### src/rtl/binary_mux_n_pipe_if.sv
// rtl/binary_mux_n_pipe_if.sv - channel, select and output handshake bundle for binary_mux_n_pipe
interface binary_mux_n_pipe_if #(
    parameter int K = 1,
    parameter int N = 3,
    parameter int S = 2
);
    logic [N*K-1:0] a;
    logic [N-1:0]   a_valid;
    logic [N-1:0]   a_ready;
    logic [S-1:0]   sb;
    logic           sb_ld;
    logic [S-1:0]   sel_q;
    logic           sel_err;
    logic [K-1:0]   b;
    logic           b_valid;
    logic           b_ready;

    modport master (
        output a, a_valid, sb, sb_ld, b_ready,
        input  a_ready, sel_q, sel_err, b, b_valid
    );

    modport slave (
        input  a, a_valid, sb, sb_ld, b_ready,
        output a_ready, sel_q, sel_err, b, b_valid
    );
endinterface

### src/rtl/binary_mux_n_pipe.sv
// rtl/binary_mux_n_pipe.sv - N-channel select mux with one-entry registered output stage
// Optional build macro: BINARY_MUX_XFILL_EN drives b to X while the output stage is empty.
module binary_mux_n_pipe #(
    parameter int K = 1,
    parameter int N = 3,
    parameter int S = 2
) (
    input  logic                  clk,
    input  logic                  rst,
    binary_mux_n_pipe_if.slave    bus
);
    logic [S-1:0] sel_cur_q, sel_cur_d;
    logic         sel_err_q, sel_err_d;
    logic [K-1:0] b_data_q, b_data_d;
    logic         b_valid_q, b_valid_d;

    logic [K-1:0] a_sel;
    logic         a_sel_valid;
    logic         out_free;
    logic         accept;
    logic         sb_in_range;

    always_comb begin
        a_sel       = '0;
        a_sel_valid = 1'b0;
        for (int i = 0; i < N; i++) begin
            if (sel_cur_q == S'(i)) begin
                a_sel       = bus.a[i*K +: K];
                a_sel_valid = bus.a_valid[i];
            end
        end
    end

    assign out_free    = ~b_valid_q | bus.b_ready;
    assign accept      = a_sel_valid & out_free;
    assign sb_in_range = (32'(bus.sb) < N);

    always_comb begin
        bus.a_ready = '0;
        for (int i = 0; i < N; i++) begin
            bus.a_ready[i] = (sel_cur_q == S'(i)) & out_free;
        end
    end

    // The transfer always uses the select held this cycle; a new select lands next cycle.
    always_comb begin
        sel_cur_d = sel_cur_q;
        sel_err_d = sel_err_q;
        b_data_d  = b_data_q;
        b_valid_d = b_valid_q;
        if (bus.sb_ld) begin
            if (sb_in_range) begin
                sel_cur_d = bus.sb;
            end else begin
                sel_err_d = 1'b1;
            end
        end
        if (accept) begin
            b_data_d  = a_sel;
            b_valid_d = 1'b1;
        end else if (b_valid_q && bus.b_ready) begin
            b_valid_d = 1'b0;
        end
    end

    always_ff @(posedge clk) begin
        if (rst) begin
            sel_cur_q <= '0;
            sel_err_q <= 1'b0;
            b_data_q  <= '0;
            b_valid_q <= 1'b0;
        end else begin
            sel_cur_q <= sel_cur_d;
            sel_err_q <= sel_err_d;
            b_data_q  <= b_data_d;
            b_valid_q <= b_valid_d;
        end
    end

    assign bus.sel_q   = sel_cur_q;
    assign bus.sel_err = sel_err_q;
    assign bus.b_valid = b_valid_q;
`ifdef BINARY_MUX_XFILL_EN
    assign bus.b = b_valid_q ? b_data_q : {K{1'bx}};
`else
    assign bus.b = b_data_q;
`endif
endmodule

### src/flat_wrapper.sv
// flat-port wrapper written by rule: the top's interface ports become plain ports
module binary_mux_n_pipe_flat 
#(
    parameter int K = 1,
    parameter int N = 3,
    parameter int S = 2
)
  (clk, rst, bus_a, bus_a_valid, bus_sb, bus_sb_ld, bus_b_ready, bus_a_ready, bus_sel_q, bus_sel_err, bus_b, bus_b_valid);
  binary_mux_n_pipe_if #(.K(K), .N(N), .S(S)) bus_i ();
  input  logic clk;
  input  logic rst;
  input wire logic [$bits(bus_i.a)-1:0] bus_a;
  input wire logic [$bits(bus_i.a_valid)-1:0] bus_a_valid;
  input wire logic [$bits(bus_i.sb)-1:0] bus_sb;
  input wire logic [$bits(bus_i.sb_ld)-1:0] bus_sb_ld;
  input wire logic [$bits(bus_i.b_ready)-1:0] bus_b_ready;
  output wire logic [$bits(bus_i.a_ready)-1:0] bus_a_ready;
  output wire logic [$bits(bus_i.sel_q)-1:0] bus_sel_q;
  output wire logic [$bits(bus_i.sel_err)-1:0] bus_sel_err;
  output wire logic [$bits(bus_i.b)-1:0] bus_b;
  output wire logic [$bits(bus_i.b_valid)-1:0] bus_b_valid;
  assign bus_i.a = bus_a;
  assign bus_i.a_valid = bus_a_valid;
  assign bus_i.sb = bus_sb;
  assign bus_i.sb_ld = bus_sb_ld;
  assign bus_i.b_ready = bus_b_ready;
  assign bus_a_ready = bus_i.a_ready;
  assign bus_sel_q = bus_i.sel_q;
  assign bus_sel_err = bus_i.sel_err;
  assign bus_b = bus_i.b;
  assign bus_b_valid = bus_i.b_valid;
  binary_mux_n_pipe #(.K(K), .N(N), .S(S)) u_core (.clk(clk), .rst(rst), .bus(bus_i));
endmodule
### config.mk
export PLATFORM = asap7
export DESIGN_NAME = binary_mux_n_pipe_flat
export DESIGN_NICKNAME = d
export VERILOG_FILES = /design/src/rtl/binary_mux_n_pipe_if.sv /design/src/rtl/binary_mux_n_pipe.sv /design/src/flat_wrapper.sv
export SDC_FILE = /design/constraint.sdc
export NUM_CORES = 1
export LEC_CHECK = 0
export ABC_CLOCK_PERIOD_IN_PS = 270
export BUFFER_PORTS_ARGS = -buffer_cell BUFx4_ASAP7_75t_R
export CORE_AREA = 1 1 5.1 5.3
export CORNER = TC
export CTS_CLUSTER_SIZE = 10
export DETAILED_ROUTE_END_ITERATION = 6
export DIE_AREA = 0 0 6.1 6.3
export GPL_TIMING_DRIVEN = 0
export HOLD_SLACK_MARGIN = 2.0
export SLEW_MARGIN = 20
export SYNTH_ARGS = -nofsm -noshare
export SYNTH_HDL_FRONTEND = slang
export SYNTH_SLANG_ARGS = --single-unit
### constraint.sdc
# times in ps, capacitances in fF
create_clock -name clk -period 270 [get_ports clk]
set_clock_uncertainty 10 [all_clocks]
set_input_delay 54 -clock clk [delete_from_list [all_inputs] [get_ports clk]]
set_output_delay 54 -clock clk [all_outputs]
set_load 5 [all_outputs]
==> results of run 1 <==
==> layout make-up <==
class                           count  area, um^2
Fill cell                         104        8.56
Multi-Input combinational cell     25        2.58
Timing Repair Buffer               19        1.94
Sequential cell                     5        1.46
Tap cell                           30       0.875
Inverter                            8       0.408
Clock buffer                        4       0.292
Buffer                              2       0.292
==> metrics by stage <==
stage          cells  hold slack [ps]  worst slack, ps  area, um^2  total power, W
2_1_floorplan     40             38.7             71.0        4.74       0.0000440
3_3_place_gp      89             57.7             49.8        7.55       0.0000549
3_5_place_dp      89             57.5             49.8        7.55       0.0000549
4_1_cts           93             24.9             23.0        7.84       0.0000785
5_1_grt           93             24.0             17.4        7.84       0.0000809
6_report          93             24.4             23.8        7.84       0.0000781
==> routing by layer <==
metal / track usage, % / wire (um) / vias to the layer above
M1: - / - / 180
M2: 6.76 / 32 / 204
M3: 5.70 / 42 / 28
M4: 3.21 / 13 / 14
M5: 2.83 / 8 / 0
M6: 0 / 0 / 0
M7: 0 / 0 / -
==> synth_stat cells <==
master    n  share of area (%)
AO21x1    2                3.7
OA211x2   3                7.4
OR2x2     1                1.8
OA21x2    3                6.5
AOI211x1  1                3.7
AND3x1    4                7.4
INVx3     2                3.1
INVx1     6                5.5
AO221x1   1                3.1
DFFHQNx1  5                 31
OR3x1     1                1.8
AOI21x1   2                4.9
OAI21x1   2                4.9
AND2x2    4                7.4
BUFx6f    2                6.2
NOR2x1    1                1.8
==> registers in the layout, summed over array words and instances (netlist names) <==
signal and flops:
u_core.bus.sel_err 1, u_core.bus.b 1, u_core.bus.sel_q 2, u_core.bus.b_valid 1
==> final timing paths <==
check	to	slack [ps]	cells past startpoint
min	u_core.bus.b_valid$_SDFFE_PP0P_	24	2
max reg2reg	u_core.bus.b$_SDFFE_PP0P_	85	5
max	bus_a_ready[2]	24	3
min reg2reg	u_core.bus.sel_err$_SDFFE_PP0P_	60	2
==> logic make-up after synthesis <==
group                  share of synthesized area (%)
flip-flops                                      30.8
AO/OA/AOI/OAI                                   34.2
AND/OR/NAND/NOR                                 20.3
buffers and inverters                           14.8
==> worst max-delay path: cells and delay by family (launching register included) <==
kind | cells | cell delay [ps]
flops | 1 | 59
buf+inv | 1 | 29
simple gates | 2 | 57
==> report_power, final <==
group | leakage [nW] | switching [W] | total, W | internal (W)
registers | 1.13 | 0.00000125 | 0.0000257 | 0.0000244
clock network | 0.273 | 0.00000925 | 0.0000241 | 0.0000148
logic | 5.97 | 0.0000130 | 0.0000284 | 0.0000154
==> summary.txt, run 1 <==
CTS
  – CTS tree: done
  – Clock sinks: 5
  – Total CTS buffers: 3
  – Maximum root-to-sink buffer count: 2
  – Setup bufs post-CTS: 0
  – Post_cts resized: 0
  – Worst-Skew Late Latency: around 35 ps
  – Clk slew on worst S/H paths: approximately 13 ps
  – Post-CTS Hold Fix Bufs: 0
  – Root Driver: BUFx2
  – H-tree depth: 1

Worst setup path
  – Crit path max-delay cell type: DFFHQNx1
  – R2R Path Start: u_core.bus.sel_q[1]$_SDFFE_PP0P_
  – Worst path max stage delay: 59 ps
  – CP Class: flip-flop to output pin
  – Critical path data required time: 206 ps
  – Startpoint Class: flip-flop
  – Worst Path Arrival: 182 ps
  – CP cell instances: OR2x2 -> AND3x1 -> BUFx4
  – Crit. End Element: output pin
  – Crit. Startpoint: u_core.bus.b_valid$_SDFFE_PP0P_
  – Crit-path max FO: 4

Die
  – Die ar.: 38.4 um^2
  – Core Region: approximately 16 um^2
  – Die H: 6.30 um
  – Std-Cell Rows: 15
  – Initial Util: 28.9%
  – Num ports: 20
  – Die Width: just over 6 um

Layout
  – Fin util: 47.8%
  – Nets: 76
  – Share of layout cells above drive strength 1: between 60% and 70%
  – Antenna Cells: 0
  – Most frequent cells in the layout: BUFx4 (19), INVx1 (6), DFFHQNx1 (5)
  – Most common cell after layout, fill and taps aside: BUFx4
  – P&R area growth vs syn: 65.5%

Yosys
  – Seq/Total Area, Yosys: 30.8%
  – Synth cell types: 16
  – Yosys warns: 1
  – Mapped Cells: 40
  – #FFs+latches synth: 5
  – Syn Area/Cell: between 0.1 and 0.15 um^2
  – Syn nets: 52
  – Synthesized cell area: between 4 and 5 um^2

Drt
  – DRT antenna net count: 0
  – Final wirelength: 97 um
  – DRT Pass-1 Iters: 2
  – Vias per inst: 4.58
  – 1st-iter DRT viols: 16
  – DRC Markers: 0
  – Via count: 426
  – Post-DR wirelength/cell: 1.04 um

Worst hold path
  – Worst hold path class: input pin to flip-flop
  – HP Start: rst

Timing
  – Final Max Tran Viols: 0
  – Slew headroom: 89.4%
  – Setup violators final: 0
  – Setup TNS: 0 ps
  – Fin. Hold Viols: 0
  – Minimum clock period: 246 ps
  – Period utilization: 91.2%
  – Slew @ Worst Pin: 33.8 ps
  – Fmax: 4060 MHz
  – RSZ-0062 raised after global routing: false

Power
  – Maximum VDD drop: 2.98 mV
  – P_leak: 7.37 nW
  – P per Cell Area: 9960 mW/mm^2

GRT
  – Total GRT Usage: 3.65%
  – First-pass GRT wire length: 166 um
  – GRT overflow: 0
  – Largest net degree at the start of global routing: 8
  – Vias in the first global route: 409

Placed design
  – I/O Buffers: 19
  – HPWL Detailed: 83.6 um
  – Placer Congestion: 0.461

Outcome
  – Outcome: completed

Flow run
  – Max Cap Viol: 0
No activity file was read; power rests on OpenSTA's default activity.
==> inputs of run 2 (changes only) <==
--- a/config.mk
+++ b/config.mk
@@ -14,6 +14,7 @@
 export DIE_AREA = 0 0 6.1 6.3
 export GPL_TIMING_DRIVEN = 0
 export HOLD_SLACK_MARGIN = 2.0
+export PLACE_DENSITY = 0.61
 export SLEW_MARGIN = 20
 export SYNTH_ARGS = -nofsm -noshare
 export SYNTH_HDL_FRONTEND = slang
==> summary.txt, run 2 (synthesized netlist as in run 1, its figures left out) <==
Outcome
  – Outcome: completed

Worst setup path
  – Worst Path Arrival: around 180 ps
  – Crit Reg-Reg Endpoint: u_core.bus.b$_SDFFE_PP0P_
  – R2R Path Start: u_core.bus.sel_q[0]$_SDFFE_PP0P_
  – Depth of the most critical reg-to-reg path: 5
  – Startpoint Class: flip-flop
  – Crit. End Element: output pin
  – Flop2flop setup slack: between 80 and 90 ps
  – Crit. Startpoint: u_core.bus.b_valid$_SDFFE_PP0P_
  – Critical path data required time: 206 ps
  – Crit-path max FO: 4
  – CP Class: flip-flop to output pin
  – Critical Path End: bus_a_ready[2]

Drt
  – M2 Wirelength: approximately 36 um
  – Vias per inst: 4.55
  – DRC Markers: 0
  – Post-DR wirelength/cell: 1.01 um
  – DRT antenna net count: 0
  – Final wirelength: 94 um
  – Via count: roughly 420
  – M3 wire len: 33 um
  – 1st-iter DRT viols: 10
  – DR WL M4: 13 um
  – DRT Pass-1 Iters: 2

Placed design
  – Placed cell count: 89
  – I/O Buffers: 19
  – Placer Congestion: 0.477
  – HPWL Detailed: 81.4 um

CTS
  – Clk slew on worst S/H paths: 12 ps
  – Root Driver: BUFx2
  – CTS tree: done
  – Setup bufs post-CTS: 0
  – Post-CTS Hold Fix Bufs: 0
  – Total CTS buffers: 3
  – Maximum root-to-sink buffer count: 2
  – Post_cts resized: 0
  – Clock sinks: 5
  – H-tree depth: 1
  – Worst-Skew Late Latency: ~36 ps

Die
  – Num ports: 20
  – Die H: between 6 and 7 um
  – Die Width: 6.10 um
  – Initial Util: slightly below 30%
  – Std-Cell Rows: 15
  – Die ar.: 38.4 um^2
  – Core Region: 16.4 um^2

Timing
  – Final Max Tran Viols: 0
  – Fin. Hold Viols: 0
  – Fmax: around 4100 MHz
  – Setup violators final: 0
  – Minimum clock period: 245 ps
  – RSZ-0062 raised after global routing: false
  – Period utilization: about nine tenths
  – Setup TNS: 0 ps
  – Slew @ Worst Pin: 34.3 ps
  – Slew headroom: 89.3%

Worst hold path
  – Depth of the worst hold-timing path: 2
  – Worst hold path class: input pin to flip-flop
  – HP Start: rst

Layout
  – Share of layout cells above drive strength 1: 60.3%
  – P&R area growth vs syn: 65.5%
  – Fill cell count: 97
  – Fin util: 47.8%
  – Most frequent cells in the layout: BUFx4 (19), INVx1 (6), DFFHQNx1 (5)
  – Antenna Cells: 0
  – Non-Filler Instances: 93
  – Most common cell after layout, fill and taps aside: BUFx4
  – Nets: 76
  – Number of flip-flops in the largest register: 2

GRT
  – GRT overflow: 0
  – Vias in the first global route: 410
  – Largest net degree at the start of global routing: 8
  – Total GRT Usage: 3.36%
  – First-pass GRT wire length: 158 um

Power
  – Maximum VDD drop: 2.01 mV
  – P per Cell Area: roughly 9900 mW/mm^2
  – P_leak: 7.37 nW

Flow run
  – Max Cap Viol: 0
## run 2: cell counts in the layout (fill, tap and decap cells not counted)
No cell type changed its count.
## run 2: final cells by class
cell class,count,area (um^2),share of cell area (%)
flip-flops and latches,5,1.46,18.6
inverters,8,0.408,5.20
plain buffers,2,0.292,3.72
well taps,30,0.875,11.2
repair buffers,19,1.94,24.7
multi-input cells,25,2.58,32.9
clock buffers,4,0.292,3.72
## run 2: worst max-delay path, stage by stage (launching register included)
cell	delay [ps]
DFFHQNx1	58
OR2x2	31
AND3x1	26
BUFx4	29
## run 2: worst min path at each step
stage | endpoint | slack (ps)
floorplan | u_core.bus.b_valid$_SDFFE_PP0P_ | 39
global placement | u_core.bus.sel_err$_SDFFE_PP0P_ | 58
detailed placement | u_core.bus.sel_err$_SDFFE_PP0P_ | 58
CTS | u_core.bus.b_valid$_SDFFE_PP0P_ | 25
global route | u_core.bus.b_valid$_SDFFE_PP0P_ | 25
finish | u_core.bus.b_valid$_SDFFE_PP0P_ | 26
## run 2: power by group
part / leakage [nW] / internal (W) / switching [W]
Sequential: 1.13 / 0.0000244 / 0.00000123
Clock: 0.273 / 0.0000148 / 0.00000900
Combinational: 5.97 / 0.0000154 / 0.0000130
Total: 7.37 / 0.0000546 / 0.0000232
## run 2: through the flow
stage / power [W] / area, um^2 / setup slack, ps / hold WS [ps]
floorplan: 0.0000440 / 4.74 / 71.0 / 38.7
global placement: 0.0000549 / 7.55 / 49.8 / 57.6
detailed placement: 0.0000548 / 7.55 / 50.4 / 57.8
CTS: 0.0000785 / 7.84 / 23.9 / 25.2
global route: 0.0000808 / 7.84 / 17.9 / 25.1
finish: 0.0000778 / 7.84 / 24.5 / 25.6
## run 2: metal layers
metal  vias up  GRT usage, %  part of all wire [%]
M1         180             -                     -
M2         206          6.64                    38
M3          23          4.56                    35
M4          14          2.64                    14
M5           0          3.37                    11
M6           0             0                     0
M7           -             0                     0
==> inputs of run 3 (changes only) <==
--- a/config.mk
+++ b/config.mk
@@ -15,6 +15,7 @@
 export GPL_TIMING_DRIVEN = 0
 export HOLD_SLACK_MARGIN = 2.0
 export PLACE_DENSITY = 0.61
+export RECOVER_POWER = 100
 export SLEW_MARGIN = 20
 export SYNTH_ARGS = -nofsm -noshare
 export SYNTH_HDL_FRONTEND = slang
==> summary.txt, run 3 (synthesized netlist as in run 1, its figures left out) <==
GRT
  – Total GRT Usage: ~3.4%
  – Vias in the first global route: 410
  – GRT overflow: 0
  – Largest net degree at the start of global routing: 8
  – First-pass GRT wire length: about 160 um

Timing
  – Slew @ Worst Pin: 34.6 ps
  – Fmax: approximately 4000 MHz
  – Slew headroom: 89.2%
  – RSZ-0062 raised after global routing: false
  – Setup violators final: 0
  – Worst setup margin: 17.9 ps
  – Setup TNS: 0 ps
  – Period utilization: 93.4%
  – Minimum clock period: 252 ps
  – Final Max Tran Viols: 0
  – Fin. Hold Viols: 0

CTS
  – H-tree depth: 1
  – CTS tree: done
  – Clk slew on worst S/H paths: 12 ps
  – Maximum root-to-sink buffer count: 2
  – Root Driver: BUFx2
  – Setup bufs post-CTS: 0
  – Clock sinks: 5
  – Post_cts resized: 0
  – Post-CTS Hold Fix Bufs: 0
  – Total CTS buffers: 3
  – Worst-Skew Late Latency: 36 ps

Drt
  – Final wirelength: roughly 92 um
  – Vias per inst: 4.51
  – DRT Pass-1 Iters: 2
  – 1st-iter DRT viols: 10
  – DRC Markers: 0
  – Via count: 419
  – Post-DR wirelength/cell: 0.989 um
  – DRT antenna net count: 0

Placed design
  – Placed cell count: 89
  – I/O Buffers: 19
  – Pre-CTS WS: 50.4 ps
  – HPWL Detailed: 81.4 um
  – Post-DP Area: 7.55 um^2
  – Placer Congestion: 0.477

Power
  – P_leak: 6.94 nW
  – P per Cell Area: 10000 mW/mm^2
  – Final Total Pwr: 0.0000770 W
  – Maximum VDD drop: 1.95 mV

Die
  – Die H: about 6.3 um
  – Core Region: 16.4 um^2
  – Initial Util: between 20% and 30%
  – Std-Cell Rows: 15
  – Die ar.: 38.4 um^2
  – Num ports: 20
  – Die Width: roughly 6 um

Worst setup path
  – CP Class: flip-flop to output pin
  – R2R Path Start: u_core.bus.sel_q[0]$_SDFFE_PP0P_
  – Startpoint Class: flip-flop
  – Crit-path max FO: 7
  – Crit Reg-Reg Endpoint: u_core.bus.b$_SDFFE_PP0P_
  – Depth of the most critical reg-to-reg path: 5
  – Crit. End Element: output pin
  – Critical path data required time: 206 ps
  – Crit. Startpoint: u_core.bus.sel_q[1]$_SDFFE_PP0P_
  – Worst Path Arrival: 188 ps
  – Flop2flop setup slack: 76 ps

Layout
  – Nets: 76
  – Number of flip-flops in the largest register: 2
  – Antenna Cells: 0
  – P&R area growth vs syn: 62.4%
  – Share of layout cells above drive strength 1: 60.3%
  – Non-Filler Instances: 93
  – Most frequent cells in the layout: BUFx4 (19), INVx1 (6), BUFx2 (6)
  – Post-route cell area: 7.70 um^2
  – Most common cell after layout, fill and taps aside: BUFx4

Worst hold path
  – Worst hold path class: input pin to flip-flop
  – Hold EP: u_core.bus.b_valid$_SDFFE_PP0P_
  – Depth of the worst hold-timing path: 2
  – HP Start: rst

Flow run
  – Max Cap Viol: 0

Outcome
  – Outcome: completed
[run 3: metal layers]
layer	GRT usage [%]	wire, um	vias to the layer above
M5	3.37	10	0
M4	2.64	13	14
M2	6.64	35	202
M7	0	0	-
M3	4.56	32	23
M6	0	0	0
M1	-	-	180
[run 3: layout make-up]
| cell class | count | area (um^2) |
|---|---|---|
| timing repair buffer | 19 | 1.94 |
| inverter | 8 | 0.408 |
| tap | 30 | 0.875 |
| fill | 99 | 8.70 |
| clock buffer | 4 | 0.292 |
| multi-input combinational | 25 | 2.58 |
| sequential | 5 | 1.46 |
| buffer | 2 | 0.146 |
[run 3: power breakdown]
group	internal (W)	switching, W
Sequential	0.0000244	0.00000110
Combinational	0.0000147	0.0000130
Clock	0.0000148	0.00000903
Total	0.0000539	0.0000231
[run 3: how the worst max path moves through the flow]
stage,end,slack [ps],depth (start not counted)
after detailed placement,bus_a_ready[1],50,4
after floorplan,bus_a_ready[2],71,3
after CTS,bus_a_ready[2],24,3
final,bus_a_ready[2],18,4
after global placement,bus_a_ready[2],50,4
after global routing,bus_a_ready[2],12,4
[run 3: critical path, cell delays in order (launching register included)]
cell,delay (ps)
DFFHQNx1,47
BUFx2,31
INVx3,16
AND3x1,27
BUFx4,30
[run 3: through the flow]
stage	hold slack [ps]	utilization, %
after global placement	57.6	46.0
after detailed placement	57.8	46.0
final	25.6	46.9
after floorplan	38.7	-
after global routing	25.1	46.9
after CTS	25.2	47.8
